**src/rtl/data_bus_master_pkg.sv**
```systemverilog
// Shared definitions for the 16-bit peripheral data bus and its core-side initiator.
// The bus mode constants are also used by peripherals that respond on the bus.
package data_bus_master_pkg;

  localparam logic [1:0] BUS_NONE  = 2'b00;
  localparam logic [1:0] BUS_READ  = 2'b01;
  localparam logic [1:0] BUS_WRITE = 2'b10;

  localparam logic [1:0] SIZE_BYTE    = 2'b00;
  localparam logic [1:0] SIZE_HALF    = 2'b01;
  localparam logic [1:0] SIZE_WORD    = 2'b10;
  localparam logic [1:0] SIZE_ILLEGAL = 2'b11;

  typedef enum logic [2:0] {
    IDLE,
    READ_LO,
    READ_HI,
    WRITE_LO,
    WRITE_HI,
    RMW_READ,
    RMW_WRITE,
    ERROR
  } state_e;

  typedef struct packed {
    logic        write;
    logic [1:0]  size;
    logic        is_unsigned;
    logic [31:0] addr;
    logic [31:0] wdata;
  } req_t;

endpackage

```
**src/rtl/data_bus_master.sv**
```systemverilog
// Core-side initiator: turns byte/half/word loads and stores into one or two
// single-cycle halfword bus transactions, with read-modify-write for byte stores.
module data_bus_master
  import data_bus_master_pkg::*;
(
  input  logic        clk,
  input  logic        reset,
  input  logic        req_valid,
  output logic        req_ready,
  input  logic        req_write,
  input  logic [1:0]  req_size,
  input  logic        req_unsigned,
  input  logic [31:0] req_addr,
  input  logic [31:0] req_wdata,
  output logic        resp_valid,
  output logic        resp_error,
  output logic [31:0] resp_rdata,
  output logic [31:0] data_bus_addr,
  output logic [1:0]  data_bus_mode,
  output logic        data_bus_select,
  output logic [15:0] data_bus_write,
  input  logic [15:0] data_bus_read
);

  state_e      state;
  state_e      state_next;
  req_t        req_q;
  logic [15:0] lo_q;
  logic [31:0] base_addr;
  logic [31:0] hi_addr;

  function automatic logic is_bad_request(input logic [1:0] size, input logic [1:0] addr_lsb);
    return (size == SIZE_ILLEGAL) ||
           (size == SIZE_HALF && addr_lsb[0]) ||
           (size == SIZE_WORD && addr_lsb != 2'b00);
  endfunction

  function automatic logic [31:0] extend_load(input logic [15:0] hw, input logic [1:0] size,
                                              input logic is_unsigned, input logic byte_sel);
    logic [7:0] b;
    b = byte_sel ? hw[15:8] : hw[7:0];
    if (size == SIZE_BYTE)
      return is_unsigned ? {24'h0, b} : {{24{b[7]}}, b};
    return is_unsigned ? {16'h0, hw} : {{16{hw[15]}}, hw};
  endfunction

  function automatic logic [15:0] merge_byte(input logic [15:0] hw, input logic byte_sel,
                                             input logic [7:0] b);
    return byte_sel ? {b, hw[7:0]} : {hw[15:8], b};
  endfunction

  assign req_ready = (state == IDLE);
  assign base_addr = {req_q.addr[31:1], 1'b0};
  assign hi_addr   = base_addr + 32'd2;

  // NOTE: every signal written in an always_comb gets a default first, so no path can infer a latch.
  always_comb begin
    state_next = state;
    unique case (state)
      IDLE: begin
        if (req_valid) begin
          if (is_bad_request(req_size, req_addr[1:0])) state_next = ERROR;
          else if (!req_write)                         state_next = READ_LO;
          else if (req_size == SIZE_BYTE)              state_next = RMW_READ;
          else                                         state_next = WRITE_LO;
        end
      end
      READ_LO:   state_next = (req_q.size == SIZE_WORD) ? READ_HI : IDLE;
      READ_HI:   state_next = IDLE;
      WRITE_LO:  state_next = (req_q.size == SIZE_WORD) ? WRITE_HI : IDLE;
      WRITE_HI:  state_next = IDLE;
      RMW_READ:  state_next = RMW_WRITE;
      RMW_WRITE: state_next = IDLE;
      ERROR:     state_next = IDLE;
      default:   state_next = IDLE;
    endcase
  end

  // Bus outputs depend only on state and the captured request (Moore).
  always_comb begin
    data_bus_mode  = BUS_NONE;
    data_bus_addr  = '0;
    data_bus_write = '0;
    unique case (state)
      READ_LO, RMW_READ: begin
        data_bus_mode = BUS_READ;
        data_bus_addr = base_addr;
      end
      READ_HI: begin
        data_bus_mode = BUS_READ;
        data_bus_addr = hi_addr;
      end
      WRITE_LO: begin
        data_bus_mode  = BUS_WRITE;
        data_bus_addr  = base_addr;
        data_bus_write = req_q.wdata[15:0];
      end
      WRITE_HI: begin
        data_bus_mode  = BUS_WRITE;
        data_bus_addr  = hi_addr;
        data_bus_write = req_q.wdata[31:16];
      end
      RMW_WRITE: begin
        data_bus_mode  = BUS_WRITE;
        data_bus_addr  = base_addr;
        data_bus_write = merge_byte(lo_q, req_q.addr[0], req_q.wdata[7:0]);
      end
      default: ;
    endcase
  end

  assign data_bus_select = (data_bus_mode != BUS_NONE);

  // NOTE: sequential state uses non-blocking assignments so every register samples pre-edge values.
  always_ff @(posedge clk or negedge reset) begin
    if (!reset) begin
      state      <= IDLE;
      req_q      <= '0;
      lo_q       <= '0;
      resp_valid <= 1'b0;
      resp_error <= 1'b0;
      resp_rdata <= '0;
    end else begin
      state      <= state_next;
      resp_valid <= 1'b0;

      if (req_valid && req_ready)
        req_q <= '{write:       req_write,
                   size:        req_size,
                   is_unsigned: req_unsigned,
                   addr:        req_addr,
                   wdata:       req_wdata};

      // Low half of a word load, or the old halfword of a byte store.
      if (state == READ_LO || state == RMW_READ)
        lo_q <= data_bus_read;

      if (state != IDLE && state_next == IDLE) begin
        resp_valid <= 1'b1;
        resp_error <= (state == ERROR);
        unique case (state)
          READ_LO: resp_rdata <= extend_load(data_bus_read, req_q.size,
                                             req_q.is_unsigned, req_q.addr[0]);
          READ_HI: resp_rdata <= {data_bus_read, lo_q};
          default: resp_rdata <= '0;
        endcase
      end
    end
  end

endmodule

```
**config.mk**
```make
export PLATFORM = asap7
export DESIGN_NAME = data_bus_master
export DESIGN_NICKNAME = d
export VERILOG_FILES = /design/src/rtl/data_bus_master_pkg.sv /design/src/rtl/data_bus_master.sv
export SDC_FILE = /design/constraint.sdc
export NUM_CORES = 1
export LEC_CHECK = 0
export BUFFER_PORTS_ARGS = -buffer_cell BUFx2_ASAP7_75t_R
export CAP_MARGIN = 20
export CELL_PAD_IN_SITES_DETAIL_PLACEMENT = 1
export CELL_PAD_IN_SITES_GLOBAL_PLACEMENT = 2
export CORE_MARGIN = 2.5
export CORE_UTILIZATION = 35
export CORNER = BC
export CTS_CLUSTER_SIZE = 25
export DETAILED_ROUTE_END_ITERATION = 6
export GPL_ROUTABILITY_DRIVEN = 0
export GPL_TIMING_DRIVEN = 0
export PLACE_DENSITY_LB_ADDON = 0.1
export SKIP_CTS_REPAIR_TIMING = 1
export SLEW_MARGIN = 20
export SYNTH_ARGS = -nofsm -noshare
export SYNTH_HDL_FRONTEND = slang
export SYNTH_SLANG_ARGS = --single-unit
```
**constraint.sdc**
```tcl
# times in ps, capacitances in fF
create_clock -name clk -period 330 [get_ports clk]
set_input_delay 33 -clock clk [delete_from_list [all_inputs] [get_ports clk]]
set_output_delay 33 -clock clk [all_outputs]
set_load 2 [all_outputs]
```
-- Yosys cells after proc, flatten, opt, wreduce, memory -nomap -nowiden
Index checks and enable logic that the tools add are counted.
Widths: inputs -> output; s select.
- $add $sub $neg: 1
- $mul: 0
- div/mod/pow operators: 0
- magnitude comparators: 0
- equal/unequal tests: 11
- shifts and indexed selects: 0
- multiplexer cells: 21
- bitwise operators: 0
- reductions and logical operators: 19
- operators by type and width (operator ; count):
    $mux 32 ; 4
    $pmux 32 s2 ; 2
    $pmux 16 s3 ; 1
    $add 32x2->32 const B ; 1
    $mux 16 ; 1
    $mux 3 ; 5
    $pmux 3 s5 ; 1
    $eq 3x3->1 const B ; 4
    $mux 8 ; 1
    $reduce_or 4->1 ; 2
    $eq 2x2->1 const B ; 3
    $eq 3x2->1 const B ; 2
    $logic_not 3->1 ; 2
    $reduce_or 3->1 ; 2
    $logic_and 1x1->1 ; 4
    $logic_not 2->1 ; 2
    $mux 1 ; 4
    $pmux 2 s2 ; 1
    $reduce_bool 2->1 ; 2
    $eq 3x1->1 const B ; 1
    $logic_or 1x1->1 ; 3
    $reduce_bool 3->1 ; 1
    $eq 2x1->1 const B ; 1
    $mux 2 ; 1
    $reduce_or 2->1 ; 1
- register bits: 120
- bits in latches: 0
- bits in writable memories: 0
- ROM bits: 0
- input bits: 87
- output and inout port bits: 86
- word-level logic and storage cells: 61
- memories kept: 0

-- Logic depth before layout (Yosys ltp)
- word-level depth: 12
- gate-level depth with buffers: 8

-- Worst setup path after synthesis
OpenSTA, ideal clock, no wires.
- path kind: reg-to-output
- start point: reg req_q (netlist bit base_addr[2])
- end point: out data_bus_addr[31]
- data arrival time: 221.8 ps
- data required time: 297.0 ps
- path slack: 75.2 ps
- cell stages (with the launch flop): 7
- path buffers: 1
- cell sequence: DFFASRHQNx1 OR4x1 BUFx6f OR5x1 OR4x2 OR4x1 OAI21x1
- longest elaborated chain between the ends: 2
- ends and longest elaborated chain (what ; line ; RTL):
    start: declaration ; data_bus_master.sv:27 ; req_t req_q;
    start signal: assignment ; data_bus_master.sv:128 ; req_q <= '{write: req_write,
    $add 32x2->32 ; data_bus_master.sv:54 ; assign hi_addr = base_addr + 32'd2;
    $pmux 32 s2 ; data_bus_master.sv:84 ; unique case (state)
    end: declaration ; data_bus_master.sv:18 ; output logic [31:0] data_bus_addr,
No other way between the ends.

-- Worst setup path after layout
- start point: reg req_q (netlist bit base_addr[1])
- end point: out data_bus_addr[30]
The elaborated chain is that of the path after synthesis.

==> results.toml <==
[yosys]
ys_ff_latch = 120
netlist_top_cells_area = "DFFASRHQNx1 (45%), AO21x1 (10%), NOR2x1 (7.9%)"
yosys.area.top_type = "DFFASRHQNx1"
synth.avg_cell_area_um2 = 0.136
async_flop_share = 1.00
synth_cell_types = 31
postSynthCellCount = 744
ys.flop_type = "DFFASRHQNx1"
synthesis.area_um2 = 101
yosysMostFrequentCell = "DFFASRHQNx1"
synth_top_area_share = 0.450
ys_warn_count = 1
synthTopCellsByCount = "DFFASRHQNx1 (120), AO21x1 (117), INVx1 (97)"
yosysSeqAreaShare = 0.450

[drt]
wl_m2_um = 1410
vias = 9045
routedWlPerCell_um = 2.44
dr_wl_m4_um = 298
drt_iter0_markers = 264
drt-total-wl_um = 3350
viasPerCell = 6.61
drc = 0
detail-route-antenna-nets = 0
drtPass1Iterations = 4
wl_m3_um = 1490

[place]
port_buffers = 171
placed_area_um2 = 123
dp_hpwl_um = 2530
post-place-cells = 1161

[critical_path]
critPathArrivalTime_ps = 307
cp.required_ps = 297
r2r_slack_ps = 98
critPathKind = "reg2out"
endpoint_kind = "primary output"
start_kind = "flip-flop"
path_max_fanout = 5

[power]
vdd_drop_max_v = 0.00637
powerDensity_nw_per_um2 = 29100
p_leak_nw = 69.7

[sta]
finalHoldWorstSlack_ps = 3.18
drv_slew = 0
setup_violations = 5
relSlewSlack = 0.749
period_share = 1.03
period_minus_slack_ps = 340
tightest_slew_ps = 80.4
fmax_mhz = 2940
setup_tns_ps = -28.0
fin_skew_ps = 3.57
grt_setup_unrepaired = "yes"
finalHoldViolations = 0
fin_ws_ps = -9.96

[clocking]
worstSkewPairLatency_ps = 62
clk_pin_slew_worst_paths_ps = 12
cts_root_buffer = "BUFx4"
clk_path_buf_depth = 2
tritoncts = "built"
numCtsBuffers = 17
numClockSinks = 120
htreeDepth = 4

[die]
start_util = 0.356
die_h_um = 22.0
die-area_um2 = 484
coreArea_um2 = 284
ios = 173
dieWidth_um = 22.0
fp-row-count = 62

[global_route]
grt_max_degree = 40
grt_overflow = 0
track_usage = 0.0789
grt_pass1_vias = 7529
grt_pass1_wl_um = 4670

[cells_and_area]
area_growth_pct = 41.1
fin_util = 0.503
fillers = 2125
fin_nets = 1320
antenna_cells = 0
final_cell_count_no_fill = 1369
design_area_um2 = 143
drive_gt1_frac = 0.432

[flow_run]
drv_cap = 0

[status]
violations = "negative setup slack"
status = "complete, but fails checks"

[worst_hold_path]
hp-class = "in2reg"
logic make-up (layout without fill, tap and decap cells):
family                 Yosys count  in the layout  share of synthesized area
AOI/OAI and AO/OA              281            281                      0.297
and+or+nand+nor                184            184                      0.166
buffers and inverters          157            539                     0.0866
DFF                            120            120                      0.450
other                            2            121                   0.000865
cell usage in the layout (no fill, tap or decap), drive strengths merged:
cell type,n
BUF,436
DFFASRHQN,120
TIEHI,120
AO21,117
INV,103
NOR2,91
OA21,50
OAI21,35
AOI21,21
OR3,21
OR4,20
NAND2,18
AO221,17
OA211,17
AND3,9
OR2,9
OA222,8
OAI22,8
AND2,6
AO32,4
OR5,4
NOR3,3
AND4,3
AOI22,2
OA22,1
OA31,1
TIELO,1
where the power goes:
| part | leakage, nW | internal (mW) | switching [mW] |
|---|---|---|---|
| Clock | 4.91 | 0.422 | 0.237 |
| Combinational | 51.0 | 1.10 | 1.16 |
| Sequential | 13.8 | 0.954 | 0.277 |
state kept, by name, summed over array words and instances, names as in the netlist:
| register | count |
|---|---|
| resp_rdata | 32 |
| lo_q | 16 |
| resp_error | 1 |
| base_addr | 31 |
| resp_valid | 1 |
| req_q | 36 |
| state | 3 |
per-layer routing:
layer / share of wire / GRT usage
M6: 0 / 0
M2: 0.42 / 0.190
M3: 0.44 / 0.138
M7: 0 / 0
M5: 0.046 / 0.0276
M4: 0.089 / 0.0335
through the flow:
| stage | worst slack [ps] | total power [mW] |
|---|---|---|
| 2_1_floorplan | 75.2 | 2.87 |
| 3_3_place_gp | 46.3 | 3.40 |
| 3_5_place_dp | 45.8 | 3.42 |
| 4_1_cts | -20.9 | 4.08 |
| 5_1_grt | -20.6 | 4.32 |
| 6_report | -9.96 | 4.15 |
worst paths after layout:
path,start,end,cells past startpoint
worst max-delay path,base_addr[1],data_bus_addr[30],9
worst min-delay path,data_bus_read[12],lo_q[12],3
worst max register to register,state[1],resp_rdata[30],8
worst min register to register,resp_rdata[30],resp_rdata[30],1
max in group asynchronous,reset,req_q[3],5
min in group asynchronous,reset,base_addr[7],4
layout make-up:
cell class	count	area (um^2)	share of cell area
Buffer	58	4.55	0.0319
Clock buffer	26	4.97	0.0348
Clock inverter	5	0.365	0.00255
Inverter	98	4.32	0.0302
Multi-Input combinational cell	465	46.9	0.329
Sequential cell	120	45.5	0.319
Tap cell	124	3.62	0.0253
Tie cell	121	5.29	0.0371
Timing Repair Buffer	352	27.2	0.190
critical path, cell delays in order (launching register included):
cell and delay [ps]:
DFFASRHQNx1 42, BUFx6f 17, OR4x1 29, BUFx6f 16, OR5x1 43, OR4x2 41
BUFx3 17, OAI21x1 8, OA21x2 18, BUFx6f 12
(Power assumes the default switching activity.)
